===== src/rtl/copro_pkg.sv =====
`default_nettype none
// ============================================================================
//  Module      : copro_pkg
//  Description : Register offsets and bit positions for the coprocessor
//                mailbox, shared by the host and copro decode logic.
//  Revision    : 1.0 - initial release
// ============================================================================
package copro_pkg;

    localparam int MAX_CHANNELS = 4;

    // Host-side register offsets
    localparam logic [2:0] c_host_config = 3'd0;
    localparam logic [2:0] c_host_status = 3'd1;

    // Copro-side register offsets
    localparam logic [2:0] c_cop_status  = 3'd0;
    localparam logic [2:0] c_cop_irqctl  = 3'd1;

    // DATA c lives at c_off_data0 + c on both sides
    localparam logic [2:0] c_off_data0   = 3'd2;

    // CONFIG bit positions
    localparam int c_cfg_reset_n = 7;
    localparam int c_cfg_halt_n  = 6;
    localparam int c_cfg_irq_en  = 5;
    localparam int c_cfg_flush   = 1;
    localparam int c_cfg_led     = 0;

    // IRQCTL bit position
    localparam int c_irqctl_en   = 0;

endpackage
`default_nettype wire


===== src/rtl/mailbox_fifo.sv =====
`default_nettype none
// ============================================================================
//  Module      : mailbox_fifo
//  Description : Synchronous byte FIFO with push, pop and flush. A push to a
//                full FIFO is accepted only when a pop frees a slot that cycle.
//  Revision    : 1.0 - initial release
// ============================================================================
module mailbox_fifo #(
    parameter int DEPTH  = 4,
    parameter int DATA_W = 8
) (
    input  logic                     clk,
    input  logic                     rst,
    input  logic                     i_push,
    input  logic                     i_pop,
    input  logic                     i_flush,
    input  logic [DATA_W-1:0]        i_wdata,
    output logic [DATA_W-1:0]        o_head,
    output logic                     o_full,
    output logic                     o_empty,
    output logic [$clog2(DEPTH):0]   o_count
);

    localparam int c_aw = $clog2(DEPTH);

    logic [DATA_W-1:0] r_mem [DEPTH];
    logic [c_aw-1:0]   r_wr_ptr;
    logic [c_aw-1:0]   r_rd_ptr;
    logic [c_aw:0]     r_count;
    logic              w_push_ok;
    logic              w_pop_ok;

    assign o_full    = (r_count == (c_aw+1)'(DEPTH));
    assign o_empty   = (r_count == '0);
    assign o_count   = r_count;
    assign o_head    = r_mem[r_rd_ptr];
    assign w_pop_ok  = i_pop & ~o_empty;
    assign w_push_ok = i_push & (~o_full | i_pop);

    always_ff @(posedge clk) begin
        if (rst || i_flush) begin
            r_wr_ptr <= '0;
            r_rd_ptr <= '0;
            r_count  <= '0;
        end else begin
            if (w_push_ok) r_wr_ptr <= r_wr_ptr + 1'b1;
            if (w_pop_ok)  r_rd_ptr <= r_rd_ptr + 1'b1;
            r_count <= r_count + {{c_aw{1'b0}}, w_push_ok} - {{c_aw{1'b0}}, w_pop_ok};
        end
    end

    // Storage needs no reset: the head is never observed while empty.
    always_ff @(posedge clk) begin
        if (w_push_ok) r_mem[r_wr_ptr] <= i_wdata;
    end

endmodule
`default_nettype wire


===== src/rtl/copro_mailbox.sv =====
`default_nettype none
// ============================================================================
//  Module      : copro_mailbox
//  Description : Host <-> 6809 coprocessor mailbox: control register, per
//                channel h2c/c2h FIFOs, registered read ports and interrupts.
//  Revision    : 1.0 - initial release
// ============================================================================
module copro_mailbox
    import copro_pkg::*;
#(
    parameter int CHANNELS = 2,
    parameter int DEPTH    = 4,
    parameter int DATA_W   = 8
) (
    input  logic              clock,
    input  logic              reset,
    input  logic              host_we,
    input  logic              host_re,
    input  logic [2:0]        host_addr,
    input  logic [DATA_W-1:0] host_wdata,
    output logic [DATA_W-1:0] host_rdata,
    input  logic              cop_we,
    input  logic              cop_re,
    input  logic [2:0]        cop_addr,
    input  logic [DATA_W-1:0] cop_wdata,
    output logic [DATA_W-1:0] cop_rdata,
    output logic              _reset_09,
    output logic              _halt_09,
    output logic              led,
    output logic              irq_host,
    output logic              _firq_09
);

    localparam int c_cw = $clog2(DEPTH) + 1;

    logic r_cfg_reset_n, r_cfg_halt_n, r_host_irq_en, r_led, r_cop_irq_en;
    logic r_irq_host, r_firq_n;
    logic [DATA_W-1:0] r_host_rdata, r_cop_rdata;

    logic [CHANNELS-1:0] w_h2c_full, w_h2c_empty, w_c2h_full, w_c2h_empty;
    logic [CHANNELS-1:0][c_cw-1:0]   w_h2c_count, w_c2h_count;
    logic [CHANNELS:0][DATA_W-1:0]   w_host_acc, w_cop_acc;
    logic [MAX_CHANNELS-1:0] w_h2c_ne, w_h2c_full4, w_c2h_ne, w_c2h_full4;
    logic [DATA_W-1:0] w_host_rd, w_cop_rd;
    logic w_cop_we, w_cop_re, w_host_cfg_we, w_flush;
    logic w_unused_counts;

    // The copro side is frozen while it is held in reset.
    assign w_cop_we      = cop_we & r_cfg_reset_n;
    assign w_cop_re      = cop_re & r_cfg_reset_n;
    assign w_host_cfg_we = host_we && (host_addr == c_host_config);
    assign w_flush       = w_host_cfg_we & host_wdata[c_cfg_flush];

    assign w_host_acc[0] = '0;
    assign w_cop_acc[0]  = '0;

    generate
        for (genvar g = 0; g < CHANNELS; g++) begin : g_chan
            localparam logic [2:0] c_addr = 3'(c_off_data0 + 3'(g));
            logic [DATA_W-1:0] w_h2c_head, w_c2h_head;

            mailbox_fifo #(.DEPTH(DEPTH), .DATA_W(DATA_W)) u_h2c (
                .clk     (clock),
                .rst     (reset),
                .i_push  (host_we && (host_addr == c_addr)),
                .i_pop   (w_cop_re && (cop_addr == c_addr)),
                .i_flush (w_flush),
                .i_wdata (host_wdata),
                .o_head  (w_h2c_head),
                .o_full  (w_h2c_full[g]),
                .o_empty (w_h2c_empty[g]),
                .o_count (w_h2c_count[g])
            );

            mailbox_fifo #(.DEPTH(DEPTH), .DATA_W(DATA_W)) u_c2h (
                .clk     (clock),
                .rst     (reset),
                .i_push  (w_cop_we && (cop_addr == c_addr)),
                .i_pop   (host_re && (host_addr == c_addr)),
                .i_flush (w_flush),
                .i_wdata (cop_wdata),
                .o_head  (w_c2h_head),
                .o_full  (w_c2h_full[g]),
                .o_empty (w_c2h_empty[g]),
                .o_count (w_c2h_count[g])
            );

            // OR-chain of per-channel read data; a miss or empty FIFO adds 0.
            assign w_host_acc[g+1] = w_host_acc[g] |
                (((host_addr == c_addr) && !w_c2h_empty[g]) ? w_c2h_head : '0);
            assign w_cop_acc[g+1]  = w_cop_acc[g] |
                (((cop_addr == c_addr) && !w_h2c_empty[g]) ? w_h2c_head : '0);
        end
    endgenerate

    assign w_unused_counts = ^{w_h2c_count, w_c2h_count};

    always_comb begin
        w_h2c_ne    = '0;
        w_h2c_full4 = '0;
        w_c2h_ne    = '0;
        w_c2h_full4 = '0;
        w_h2c_ne[CHANNELS-1:0]    = ~w_h2c_empty;
        w_h2c_full4[CHANNELS-1:0] = w_h2c_full;
        w_c2h_ne[CHANNELS-1:0]    = ~w_c2h_empty;
        w_c2h_full4[CHANNELS-1:0] = w_c2h_full;
    end

    always_comb begin
        w_host_rd = '0;
        case (host_addr)
            c_host_config: begin
                w_host_rd[c_cfg_reset_n] = r_cfg_reset_n;
                w_host_rd[c_cfg_halt_n]  = r_cfg_halt_n;
                w_host_rd[c_cfg_irq_en]  = r_host_irq_en;
                w_host_rd[c_cfg_led]     = r_led;
            end
            c_host_status: w_host_rd[7:0] = {w_h2c_full4, w_c2h_ne};
            default:       w_host_rd = w_host_acc[CHANNELS];
        endcase
    end

    always_comb begin
        w_cop_rd = '0;
        case (cop_addr)
            c_cop_status: w_cop_rd[7:0] = {w_c2h_full4, w_h2c_ne};
            c_cop_irqctl: w_cop_rd[c_irqctl_en] = r_cop_irq_en;
            default:      w_cop_rd = w_cop_acc[CHANNELS];
        endcase
    end

    always_ff @(posedge clock) begin
        if (reset) begin
            r_cfg_reset_n <= 1'b0;
            r_cfg_halt_n  <= 1'b0;
            r_host_irq_en <= 1'b0;
            r_led         <= 1'b0;
            r_cop_irq_en  <= 1'b0;
            r_host_rdata  <= '0;
            r_cop_rdata   <= '0;
            r_irq_host    <= 1'b0;
            r_firq_n      <= 1'b1;
        end else begin
            if (w_host_cfg_we) begin
                r_cfg_reset_n <= host_wdata[c_cfg_reset_n];
                r_cfg_halt_n  <= host_wdata[c_cfg_halt_n];
                r_host_irq_en <= host_wdata[c_cfg_irq_en];
                r_led         <= host_wdata[c_cfg_led];
            end
            if (w_cop_we && (cop_addr == c_cop_irqctl))
                r_cop_irq_en <= cop_wdata[c_irqctl_en];
            if (host_re)  r_host_rdata <= w_host_rd;
            if (w_cop_re) r_cop_rdata  <= w_cop_rd;
            r_irq_host <= r_host_irq_en & (|w_c2h_ne);
            r_firq_n   <= ~(r_cop_irq_en & (|w_h2c_ne));
        end
    end

    assign host_rdata = r_host_rdata;
    assign cop_rdata  = r_cop_rdata;
    assign _reset_09  = r_cfg_reset_n;
    assign _halt_09   = r_cfg_halt_n;
    assign led        = r_led;
    assign irq_host   = r_irq_host;
    assign _firq_09   = r_firq_n;

endmodule
`default_nettype wire


===== config.mk =====
export PLATFORM = asap7
export DESIGN_NAME = copro_mailbox
export DESIGN_NICKNAME = d
export VERILOG_FILES = /design/src/rtl/copro_pkg.sv /design/src/rtl/mailbox_fifo.sv /design/src/rtl/copro_mailbox.sv
export SDC_FILE = /design/constraint.sdc
export NUM_CORES = 1
export LEC_CHECK = 0
export ABC_AREA = 1
export ABC_CLOCK_PERIOD_IN_PS = 340
export BUFFER_PORTS_ARGS = -buffer_cell BUFx2_ASAP7_75t_R
export CAP_MARGIN = 30
export CELL_PAD_IN_SITES_DETAIL_PLACEMENT = 0
export CELL_PAD_IN_SITES_GLOBAL_PLACEMENT = 1
export CORE_MARGIN = 2
export CORE_UTILIZATION = 35
export CORNER = TC
export DETAILED_ROUTE_END_ITERATION = 10
export HOLD_SLACK_MARGIN = 5.0
export PLACE_DENSITY_LB_ADDON = 0.1
export SYNTH_ARGS = -nofsm -noshare
export SYNTH_HDL_FRONTEND = slang
export SYNTH_SLANG_ARGS = --single-unit

===== constraint.sdc =====
# times in ps, capacitances in fF
create_clock -name clock -period 340 [get_ports clock]
set_clock_uncertainty 5 [all_clocks]
set_input_delay 34 -clock clock [delete_from_list [all_inputs] [get_ports clock]]
set_output_delay 34 -clock clock [all_outputs]
set_load 1 [all_outputs]

# Word level (Yosys, flattened, before mapping)
# Memories as Yosys holds them, arrays and structs flattened. A register that Yosys moved wholly into a read port is not among the register bits.
# Index checks and enable logic that the tools add are counted.
# totals
reg_bits	51
mem_bits_rw	128
input_bits	28
output_inout_bits	21
mem_count	4
# memory_table
name	words	word_bits	rd	rd_clocked_by_memory_dff	write_ports	line_no	text
g_chan[0].u_c2h.r_mem	4	8	1	1	1	mailbox_fifo.sv:26	logic [DATA_W-1:0] r_mem [DEPTH];
g_chan[0].u_h2c.r_mem	4	8	1	1	1	mailbox_fifo.sv:26	
g_chan[1].u_c2h.r_mem	4	8	1	1	1	mailbox_fifo.sv:26	
g_chan[1].u_h2c.r_mem	4	8	1	1	1	mailbox_fifo.sv:26	
# classes
n_addsub	16
eq_ne	10
muxes	25
n_bitwise	30
n_reduce_logical	27
# ops
cell	count
$mux W8	4
$logic_not A3 Y1	6
$add A2 B1 Y2 const B	8
$mux W2	8
$or A8 B8 Y8	2
$logic_and A1 B1 Y1	14
$pmux W7 S2	1
$and A1 B1 Y1	13
$add A3 B1 Y3	4
$eq A3 B2 Y1 const B	4
$eq A3 B3 Y1 const B	4
$sub A3 B1 Y3	4
$not A1 Y1	9
$mux W1	8
$pmux W4 S2	1
$eq A3 B1 Y1 const B	2
$pmux W3 S2	1
$logic_not A1 Y1	4
$not A2 Y2	2
$or A1 B1 Y1	4
$pmux W1 S2	2
$reduce_or A2 Y1	2
$logic_or A1 B1 Y1	1

# Logic depth before layout (Yosys ltp)
# Gate-level depths: netlist of the first run.
# logic_depth
ltp_word	6
ltp_mapped	12
mapped_depth_nobuf	10

# Hierarchy
# A second synthesis of the first run with hierarchy kept.
# unflattened
cells_unflattened	1023
area_unflattened_um2	132.634
# modules_own_cells
module	n_inst	cells_per_inst	area_per_inst_um2	seq_area_each_um2
mailbox_fifo at g_chan[0].u_c2h ...	3	204	27.308	11.956
mailbox_fifo at g_chan[1].u_c2h	1	205	27.323	11.956
copro_mailbox	1	206	23.386	6.707

# Least setup slack after synthesis of the first run
# No wires, ideal clock.
# synth_timing
path_kind	reg2reg
from	reg r_cfg_reset_n, in the netlist _reset_09
to	reg g_chan[0].u_h2c.r_count[2]
setup_time_ps	17.5
arrival_time_ps	323.0
slack_ps	-5.5
path_stages_with_launch	12
path_buffers	2
synth_period_minus_slack_ps	345.5
path_cell_list	DFFHQNx1 > NOR2x2 > INVx5 > OAI21x1 > NAND2x2 > INVx6 > BUFx12f > BUFx12f > AND3x4 > FAx1 > XOR2x2 > AND2x2
# synth_between
elab_chain_len	6
elab_cells_between_ends	7
classes_between	add/sub: 2; bitwise: 4; reduce/logical: 1
# synth_rtl
item	line_no	text
start: declaration	copro_mailbox.sv:36	logic r_cfg_reset_n, r_cfg_halt_n, r_host_irq_en, r_led, r_cop_irq_en;
start signal: assignment	copro_mailbox.sv:145	r_cfg_reset_n <= host_wdata[c_cfg_reset_n];
$and A1 B1 Y1 (*)	copro_mailbox.sv:50	assign w_cop_re = cop_re & r_cfg_reset_n;
$logic_and A1 B1 Y1 (*)	copro_mailbox.sv:66	.i_pop (w_cop_re && (cop_addr == c_addr)),
$or A1 B1 Y1	mailbox_fifo.sv:38	assign w_push_ok = i_push & (~o_full | i_pop);
$and A1 B1 Y1	mailbox_fifo.sv:38	
$add A3 B1 Y3	mailbox_fifo.sv:48	r_count <= r_count + {{c_aw{1'b0}}, w_push_ok} - {{c_aw{1'b0}}, w_pop_ok};
$sub A3 B1 Y3 (*)	mailbox_fifo.sv:48	
end signal: assignment	mailbox_fifo.sv:48	
end: declaration	mailbox_fifo.sv:29	logic [c_aw:0] r_count;
# Mark *: on every way between the ends. The rest lies on a longest branch, timed or not.
# A chain may end at the register's enable or synchronous reset.

# Worst setup path in the final report of the first run
# layout_timing
from	reg r_cfg_reset_n, in the netlist _reset_09
to	mem g_chan[0].u_c2h.r_mem[0][2]
# layout_between
elab_chain_len	5
# layout_rtl
item	line_no	text
$and A1 B1 Y1	copro_mailbox.sv:49	assign w_cop_we = cop_we & r_cfg_reset_n;
$logic_and A1 B1 Y1	copro_mailbox.sv:78	.i_push (w_cop_we && (cop_addr == c_addr)),
$and A1 B1 Y1	mailbox_fifo.sv:38	
$mux W1	mailbox_fifo.sv:54	if (w_push_ok) r_mem[r_wr_ptr] <= i_wdata;
$mux W1 (implied by the code)	mailbox_fifo.sv:54	
end: declaration	mailbox_fifo.sv:26	
# Every way passes these cells.

==> results of run 1 <==
-- cells in the mapped netlist (10+ instances only) --
library cell,number,area share [%]
DFFHQNx1,187,36
INVx1,152,4.4
NOR2x1,146,8.4
AOI21x1,118,9.0
AO21x1,110,6.3
OAI21x1,82,6.3
NAND2x1,66,3.8
OA21x2,56,3.8
BUFx2,52,2.5
AND2x2,44,2.5
NAND3x1,39,4.1
NOR2x2,23,2.2
NOR3x1,23,2.4
OAI22x1,19,1.8
AND3x1,10,0.57
XOR2x2,10,1.1
-- placed cells by master, fill, tap and decap left out, drive strengths merged --
cell | Yosys | layout
AOI21 | 118 | 118
AO21 | 110 | 110
XNOR2 | 2 | 2
NAND2 | 73 | 73
BUF | 72 | 172
FA | 4 | 4
AND4 | 1 | 1
NAND3 | 41 | 41
XOR2 | 10 | 10
OR3 | 5 | 5
DFFHQN | 187 | 187
INV | 159 | 162
OA211 | 7 | 7
OAI22 | 19 | 19
AND2 | 44 | 44
NOR3 | 23 | 23
NOR2 | 169 | 169
OA21 | 56 | 56
AND3 | 11 | 11
OAI21 | 82 | 82
-- logic make-up after synthesis --
logic type                 synth area share (%)
DFF                                        35.8
AOI/OAI and AO/OA                          27.7
buffers and inverters                      9.07
and+or+nand+nor                            25.6
xor gates and xnor gates                   1.26
adders and majority gates                 0.536
-- layout make-up --
type | count | share of cell area [%]
clock buffers | 28 | 3.06
clock inverters | 3 | 0.131
inverters | 159 | 4.34
multi-input cells | 775 | 50.3
flip-flops and latches | 187 | 32.7
well taps | 152 | 2.66
repair buffers | 144 | 6.76
-- power by group through the flow --
stage               Sequential [mW]  Combinational (mW)  Clock (mW)
floorplan                     0.745               0.171           0
global placement              0.747               0.197           0
detailed placement            0.747               0.198           0
CTS                           0.724               0.208       0.561
global route                  0.723               0.218       0.585
finish                        0.724               0.206       0.552
-- worst max-delay path by stage --
stage,endpoint,depth (start not counted),slack [ps],from
global placement,g_chan[1].u_c2h.r_wr_ptr[1],9,28,cop_addr[2]
CTS,g_chan[1].u_c2h.r_wr_ptr[1],7,28,_reset_09
finish,g_chan[0].u_c2h.r_mem[0][2],9,29,_reset_09
detailed placement,g_chan[1].u_c2h.r_wr_ptr[1],9,29,cop_addr[2]
floorplan,g_chan[0].u_h2c.o_count[2],11,-1,_reset_09
global route,g_chan[1].u_c2h.r_wr_ptr[1],7,14,_reset_09
-- registers in the layout, indices dropped and copies added (netlist names), named ones only --
register / flops
irq_host: 1
_firq_09: 1
g_chan.u_c2h.r_mem: 64
host_rdata: 8
g_chan.u_c2h.r_rd_ptr: 4
g_chan.u_h2c.o_count: 6
g_chan.u_h2c.r_rd_ptr: 4
g_chan.u_c2h.o_count: 6
_reset_09: 1
g_chan.u_h2c.r_wr_ptr: 4
led: 1
g_chan.u_c2h.r_wr_ptr: 4
cop_rdata: 8
r_host_irq_en: 1
g_chan.u_h2c.r_mem: 64
_halt_09: 1
r_cop_irq_en: 1
-- routing by layer --
metal	wire length [um]	share of wire, %
M2	1640	49
M3	1460	44
M4	140	4.2
M5	107	3.2
M6	0	0
M7	0	0
-- tightest hold or removal path, delay by kind of cell --
kind | cells | cell delay [ps]
buffers and inverters | 4 | 80
AO/OA/AOI/OAI | 1 | 12
-- what timing repair did --
action | CTS | global route
hold buffers | 57 | 2
endpoints found under the hold margin | 148 | 2
gates resized for setup | 0 | 0
-- metrics by stage --
| stage | hold slack [ps] | setup TNS, ps | setup WS, ps | util, % |
|---|---|---|---|---|
| floorplan | 54.4 | -1.30 | -1.30 | - |
| global placement | 56.5 | 0 | 28.3 | 36.8 |
| global route | 5.04 | 0 | 14.5 | 39.1 |
| CTS | 5.32 | 0 | 28.4 | 39.0 |
| finish | 14.4 | 0 | 29.4 | 39.1 |
| detailed placement | 56.1 | 0 | 28.7 | 36.8 |
==> flow_summary.ini, run 1 <==
[finish]
fillers = 2145
area_growth_pct = 9.49
final_nets = 1316
regArea_sq_um = 54.5
instances_no_fill = 1448
drive_above_1_share_pct = 26.0
antenna_cells = 0
multi_input_area_sq_um = 83.9
final_cell_area_sq_um = 167

[detailed_routing]
drtPass1Iterations = 3
drc = 0
via_per_inst = 6.84
drtIter0Drc = 128
vias = 9901
routed_wl_um = 3350
wire_per_inst_um = 2.31
ant_nets = 0

[critical_path]
rr_startpoint = _reset_09
r2r_end = g_chan[0].u_c2h.r_mem[0][2]
cp-start-kind = flip-flop
cp_cell_sequence = INVx2 -> AND2x2 -> INVx2 -> NOR2x1 -> INVx1 -> NOR2x1 -> BUFx6f -> AO21x1 -> NAND2x1
critPathBufInv = 4
max_stage_delay_ps = 65
cp_max_fo = 52
critPathRequiredTime_ps = 411
regToRegSetupSlack_ps = 29
worstSetupPathType = reg2reg
critical_path.top_delay_family = buffers and inverters
end_kind = flip-flop
cpMaxStageDelayCell = DFFHQNx1
arrival_ps = 382
r2r_cells = 9

[synthesis]
synthFlopType = DFFHQNx1
synth.avg_cell_area_sq_um = 0.128
ys_warn_count = 1
synth_cell_types = 34
postSynthNetCount = 1225
async_flop_share_pct = 0
synth_area_sq_um = 152
synth_cells = 1193
yosysSeqAreaShare_pct = 35.8
yosys_register_bits = 187

[power_and_ir_drop]
leakagePower_nw = 156
power_density_nw_per_um2 = 8880
pwr-share-seq_pct = 48.8
netSwitchingPower_mw = 0.375
finalPower_mw = 1.48
internal_power_mw = 1.11
ir_drop_uv = 2900
power_frac_clock_pct = 37.2
switching_share_pct = 25.3
comb_power_share_pct = 13.9

[run]
drv_cap = 0

[placed_design]
dpl_cell_area_sq_um = 157
routabilityCongestion = 0.546
placedCellCount = 1358
io_buffers = 48
dp_hpwl_um = 2410

[global_routing]
grt_use_total_pct = 6.70
grtUsagem3_pct = 11.6
grt_util_m4_pct = 2.23
grt_overflow_total = 0
grt.m2_usage_pct = 17.2
grt_pass1_vias = 9023
grt_pass1_wl_um = 5110
grt-busiest-layer = M2
grt_start_max_net_pins = 53

[cts]
cts_tree = built
cts_root_buf = BUFx4
cts_sinks = 187
clock_path_buffers = 2
htree_levels = 4
clk_pin_slew_ps = 18
post-cts-setup-buffers = 0
cts_inserted_buffers = 17
clock_latency_ps = 96

[floorplanning]
ios = 49
num_rows = 76
die_h_um = 24.9
die_x_um = 24.9
initial_core_util_pct = 35.7
fp.dieArea_sq_um = 618
core_area_sq_um = 427

[timing]
worstMarginPinSlew_ps = 175
setup_viol = 0
final.period_utilization_pct = 91.3
drv_slew = 0
fmaxAchievable_mhz = 3220
rsz0062_at_grt = no
fin_crit_ps = 311
final_hold_viol_count = 0
max_slew_margin_pct = 45.3

[worst_hold_path]
hp-start = host_wdata[1]
hold_end = g_chan[1].u_h2c.r_mem[0][1]
holdPathStages = 5
hold_class = in2reg

[run_status]
run_status = finished clean
Power figures use the tool's default switching activity.
==> inputs of run 2 (changes only) <==
- HOLD_SLACK_MARGIN: 5.0 -> 15.0
==> flow_summary.ini, run 2 (synthesis gave the netlist of run 1 again) <==
[run]
drv_cap = 0

[cts]
cts_inserted_buffers = 17
cts_tree = built
cts_resized = 0
post-cts-setup-buffers = 0
cts_root_buf = BUFx4
clk_pin_slew_ps = 17
clock_latency_ps = 96
postCtsHoldBufs = 88
clock_path_buffers = 2
htree_levels = 4
cts_sinks = 187

[power_and_ir_drop]
leakagePower_nw = 159
ir_drop_uv = 2900
power_density_nw_per_um2 = 8770
finalPower_mw = 1.49

[critical_path]
end_kind = flip-flop
critPathRequiredTime_ps = 411
cp_cell_sequence = INVx2 -> AND2x2 -> INVx2 -> NOR2x1 -> INVx1 -> NOR2x1 -> BUFx6f -> AO21x1 -> NAND2x1
cp-start-kind = flip-flop
critical_path.top_delay_family = buffers and inverters
critPathBufInv = 4
cp_max_fo = 52
max_stage_delay_ps = 65
r2r_end = g_chan[0].u_c2h.r_mem[0][2]
worstSetupPathType = reg2reg
r2r_cells = 9
arrival_ps = 382
regToRegSetupSlack_ps = 30
worstSetupStartpoint = _reset_09
rr_startpoint = _reset_09
cpMaxStageDelayCell = DFFHQNx1

[timing]
rsz0062_at_grt = no
final.period_utilization_pct = 91.3
worstMarginPinSlew_ps = 176
drv_slew = 0
fmaxAchievable_mhz = 3220
fin_ws_ps = 29.6
fin_crit_ps = 310
setup_viol = 0
tns_ps = 0
max_slew_margin_pct = 45.1
whs_ps = 23.2
final_hold_viol_count = 0

[detailed_routing]
ant_nets = 0
vias = 10048
drtIter0Drc = 141
drtPass1Iterations = 2
wire_per_inst_um = 2.28
via_per_inst = 6.77
routed_wl_um = 3390
drc = 0

[worst_hold_path]
hp-start = cop_addr[1]
holdPathStages = 7
hold_class = in2reg
hold_end = cop_rdata[0]

[finish]
reg_top3 = g_chan.u_c2h.r_mem (64), g_chan.u_h2c.r_mem (64)
instances_no_fill = 1484
final_core_util_pct = 39.7
drive_above_1_share_pct = 28.0
antenna_cells = 0
mostFrequentLayoutCells = DFFHQNx1, INVx1, NOR2x1, BUFx2, AOI21x1
area_growth_pct = 11.2
fillers = 2155
final_nets = 1352
final_cell_area_sq_um = 169
layout_commonest_cell = DFFHQNx1

[global_routing]
grt_pass1_vias = 9188
grt_use_total_pct = 6.78
grt_pass1_wl_um = 5170
grt_overflow_total = 0
grt_start_max_net_pins = 53

[floorplanning]
num_rows = 76
die_h_um = 24.9
die_x_um = 24.9
core_area_sq_um = 427
ios = 49
initial_core_util_pct = 35.7
fp.dieArea_sq_um = 618

[placed_design]
placedCellCount = 1358
dpl_worst_slack_ps = 28.7
dp_hpwl_um = 2410
io_buffers = 48
routabilityCongestion = 0.546
dpl_cell_area_sq_um = 157

[run_status]
run_status = finished clean
-- run 2: cell types whose count changed in the layout (fill, tap and decap cells not counted), sizes merged --
cell,delta
BUF,+36
-- run 2: final cells by class --
class                           count  area (sq um)  share of cell area [%]
Inverter                          159          7.23                    4.27
Clock inverter                      3         0.219                   0.129
Clock buffer                       28          5.10                    3.01
Multi-Input combinational cell    775          83.9                    49.6
Timing Repair Buffer              180          13.9                    8.20
Tap cell                          152          4.43                    2.62
Sequential cell                   187          54.5                    32.2
-- run 2: worst register-to-register path, delay by kind of cell (launching register included) --
family / cells / stage delay [ps]
AO/OA/AOI/OAI: 1 / 68
flip-flops: 1 / 65
AND/OR/NAND/NOR: 4 / 73
buffers and inverters: 4 / 82
-- run 2: layer usage --
metal  routed length [um]  GRT usage [%]  vias to the layer above  share of wire, %
M1                      -              -                     4103                 -
M2                   1650           17.4                     5631                49
M3                   1480           11.8                      246                44
M4                    152           2.16                       68               4.5
M5                    110           1.94                        0               3.2
M6                      0              0                        0                 0
M7                      0              0                        -                 0
-- run 2: how the worst max path moves through the flow --
stage	cells past startpoint	endpoint	slack, ps
finish	9	g_chan[0].u_c2h.r_mem[0][2]	30
global route	7	g_chan[1].u_c2h.r_wr_ptr[1]	15
CTS	7	g_chan[1].u_c2h.r_wr_ptr[1]	28
detailed placement	9	g_chan[1].u_c2h.r_wr_ptr[1]	29
global placement	9	g_chan[1].u_c2h.r_wr_ptr[1]	28
floorplan	11	g_chan[0].u_h2c.o_count[2]	-1
-- run 2: power breakdown --
group / leakage [nW] / total [mW] / internal [mW] / switching [mW]
Clock: 7.65 / 0.551 / 0.305 / 0.246
Combinational: 110 / 0.211 / 0.0962 / 0.115
Sequential: 41.1 / 0.724 / 0.708 / 0.0153
==> inputs of run 3 (changes only) <==
- ABC_AREA: 1 -> unset
- MAX_ROUTING_LAYER: unset -> M5
==> flow_summary.ini, run 3 <==
[finish]
reg_top3 = g_chan.u_c2h.r_mem (64), g_chan.u_h2c.r_mem (64)
layout_commonest_cell = NAND2x1
final_cell_area_sq_um = 147
antenna_cells = 0
mostFrequentLayoutCells = NAND2x1, DFFHQNx1, OA21x2, BUFx2, INVx1
drive_above_1_share_pct = 43.6
final_nets = 1143
instances_no_fill = 1264
area_growth_pct = 11.4

[floorplanning]
initial_core_util_pct = 35.7
num_rows = 71
fp.dieArea_sq_um = 549
die_x_um = 23.4
die_h_um = 23.4
ios = 49
core_area_sq_um = 371

[power_and_ir_drop]
power_density_nw_per_um2 = 9880
leakagePower_nw = 148
ir_drop_uv = 3640

[detailed_routing]
drtIter0Drc = 169
drtPass1Iterations = 4
drc = 0
ant_nets = 0
vias = 8642
routed_wl_um = 2830
via_per_inst = 6.84
wire_per_inst_um = 2.23

[synthesis]
async_flop_share_pct = 0
yosys_register_bits = 187
postSynthNetCount = 1037
yosysSeqAreaShare_pct = 41.2
synth_cell_types = 37
synth_top_area_share_pct = 41.2
synth_most_common_cell = NAND2x1
ys_warn_count = 1
yosys-top-cells-area = DFFHQNx1, NAND2x1, OA21x2, OA211x2, INVx1
synth_cells = 1005
post-synth-top-area-cell = DFFHQNx1
synth.avg_cell_area_sq_um = 0.132
synthFlopType = DFFHQNx1
synth_common_cells = NAND2x1, DFFHQNx1, OA21x2
synth_area_sq_um = 132

[critical_path]
critPathRequiredTime_ps = 420
crit_top_cell = XNOR2x2
end_kind = flip-flop
worstSetupPathType = reg2reg
cp_max_fo = 4
cp-start-kind = flip-flop
max_stage_delay_ps = 61
cpMaxStageDelayCell = DFFHQNx1
cp_cell_sequence = BUFx3 -> OR4x2 -> OR3x1 -> AOI21x1 -> FAx1 -> XNOR2x2 -> XNOR2x2 -> AND2x2
arrival_ps = 399

[timing]
final.period_utilization_pct = 94.0
rsz0062_at_grt = no
fin_ws_ps = 20.6
whs_ps = 19.3
fmaxAchievable_mhz = 3130
max_slew_margin_pct = 57.9
final_hold_viol_count = 0
drv_slew = 0
tns_ps = 0
worstMarginPinSlew_ps = 135
fin_crit_ps = 319
setup_viol = 0

[global_routing]
grt_util_m4_pct = 1.63
grt_pass1_wl_um = 4270
grt_overflow_total = 0
grt_pass1_vias = 7727
grt.m2_usage_pct = 16.3
grt_start_max_net_pins = 33
grtUsagem3_pct = 10.8
grt-busiest-layer = M2
grt_use_total_pct = 8.07

[cts]
htree_levels = 4
cts_inserted_buffers = 17
cts_tree = built
clock_path_buffers = 2
cts_sinks = 187
post-cts-setup-buffers = 0
postCtsHoldBufs = 66
cts_root_buf = BUFx4
clk_pin_slew_ps = 17
cts_resized = 0
clock_latency_ps = 88

[run_status]
run_status = finished clean

[placed_design]
dpl_worst_slack_ps = 7.92
dpl_cell_area_sq_um = 137
routabilityCongestion = 0.572
placedCellCount = 1167
dp_hpwl_um = 1930
io_buffers = 48

[run]
drv_cap = 0

[worst_hold_path]
hold_class = in2reg
## run 3: cell count changes after synthesis, sizes merged, moves of 76 or more
cell and change:
AO21 -85, AOI21 -116, OA211 +76, NOR2 -147
OA21 +97, NAND2 +129
## run 3: layout make-up
type	instances	area, sq um
clock buffer	28	5.41
clock inverter	2	0.146
fill	1907	223
inverter	114	5.06
multi-input combinational	640	66.3
sequential	187	54.5
tap	142	4.14
timing repair buffer	151	11.7
## run 3: path summary, 6_finish.rpt
kind,from,endpoint,slack [ps],cells past startpoint
hold / removal,cop_wdata[0],g_chan[1].u_c2h.r_mem[2][0],19,4
setup reg to reg,_reset_09,g_chan[1].u_h2c.o_count[2],21,8
setup / recovery,_reset_09,g_chan[1].u_h2c.o_count[2],21,8
hold reg to reg,g_chan[0].u_h2c.r_mem[2][2],g_chan[0].u_h2c.r_mem[2][2],60,2
## run 3: cell families after synthesis
family	share of synthesized area, %
compound gates	25.2
xor+xnor	1.94
fa+ha+maj	0.618
buf+inv	8.57
flops	41.2
simple gates	22.5
## run 3: worst max-delay path: cells and delay by family (launching register included)
kind,cells,cell delay (ps)
adders and majority gates,1,23
xor gates and xnor gates,2,68
buffers and inverters,1,29
AOI/OAI and AO/OA,1,20
and+or+nand+nor,3,111
DFF,1,61
## run 3: metrics by stage
stage               power (mW)  utilization (%)
detailed placement       0.901             36.9
floorplan                0.877                -
finish                    1.46             39.8
global placement         0.902             36.9
CTS                       1.47             39.7
global route              1.49             39.8
## run 3: report_power, final
group	internal, mW	total [mW]	switching, mW
Sequential	0.704	0.731	0.0263
Clock	0.327	0.561	0.235
Combinational	0.0983	0.163	0.0644
Total	1.13	1.46	0.325
## run 3: layer usage
layer | routed length (um) | share of wire [%] | up-vias
M7 | 0 | 0 | -
M6 | 0 | 0 | 0
M5 | 73 | 2.6 | 0
M4 | 120 | 4.2 | 61
M3 | 1200 | 42 | 226
M2 | 1430 | 51 | 4805
M1 | - | - | 3550
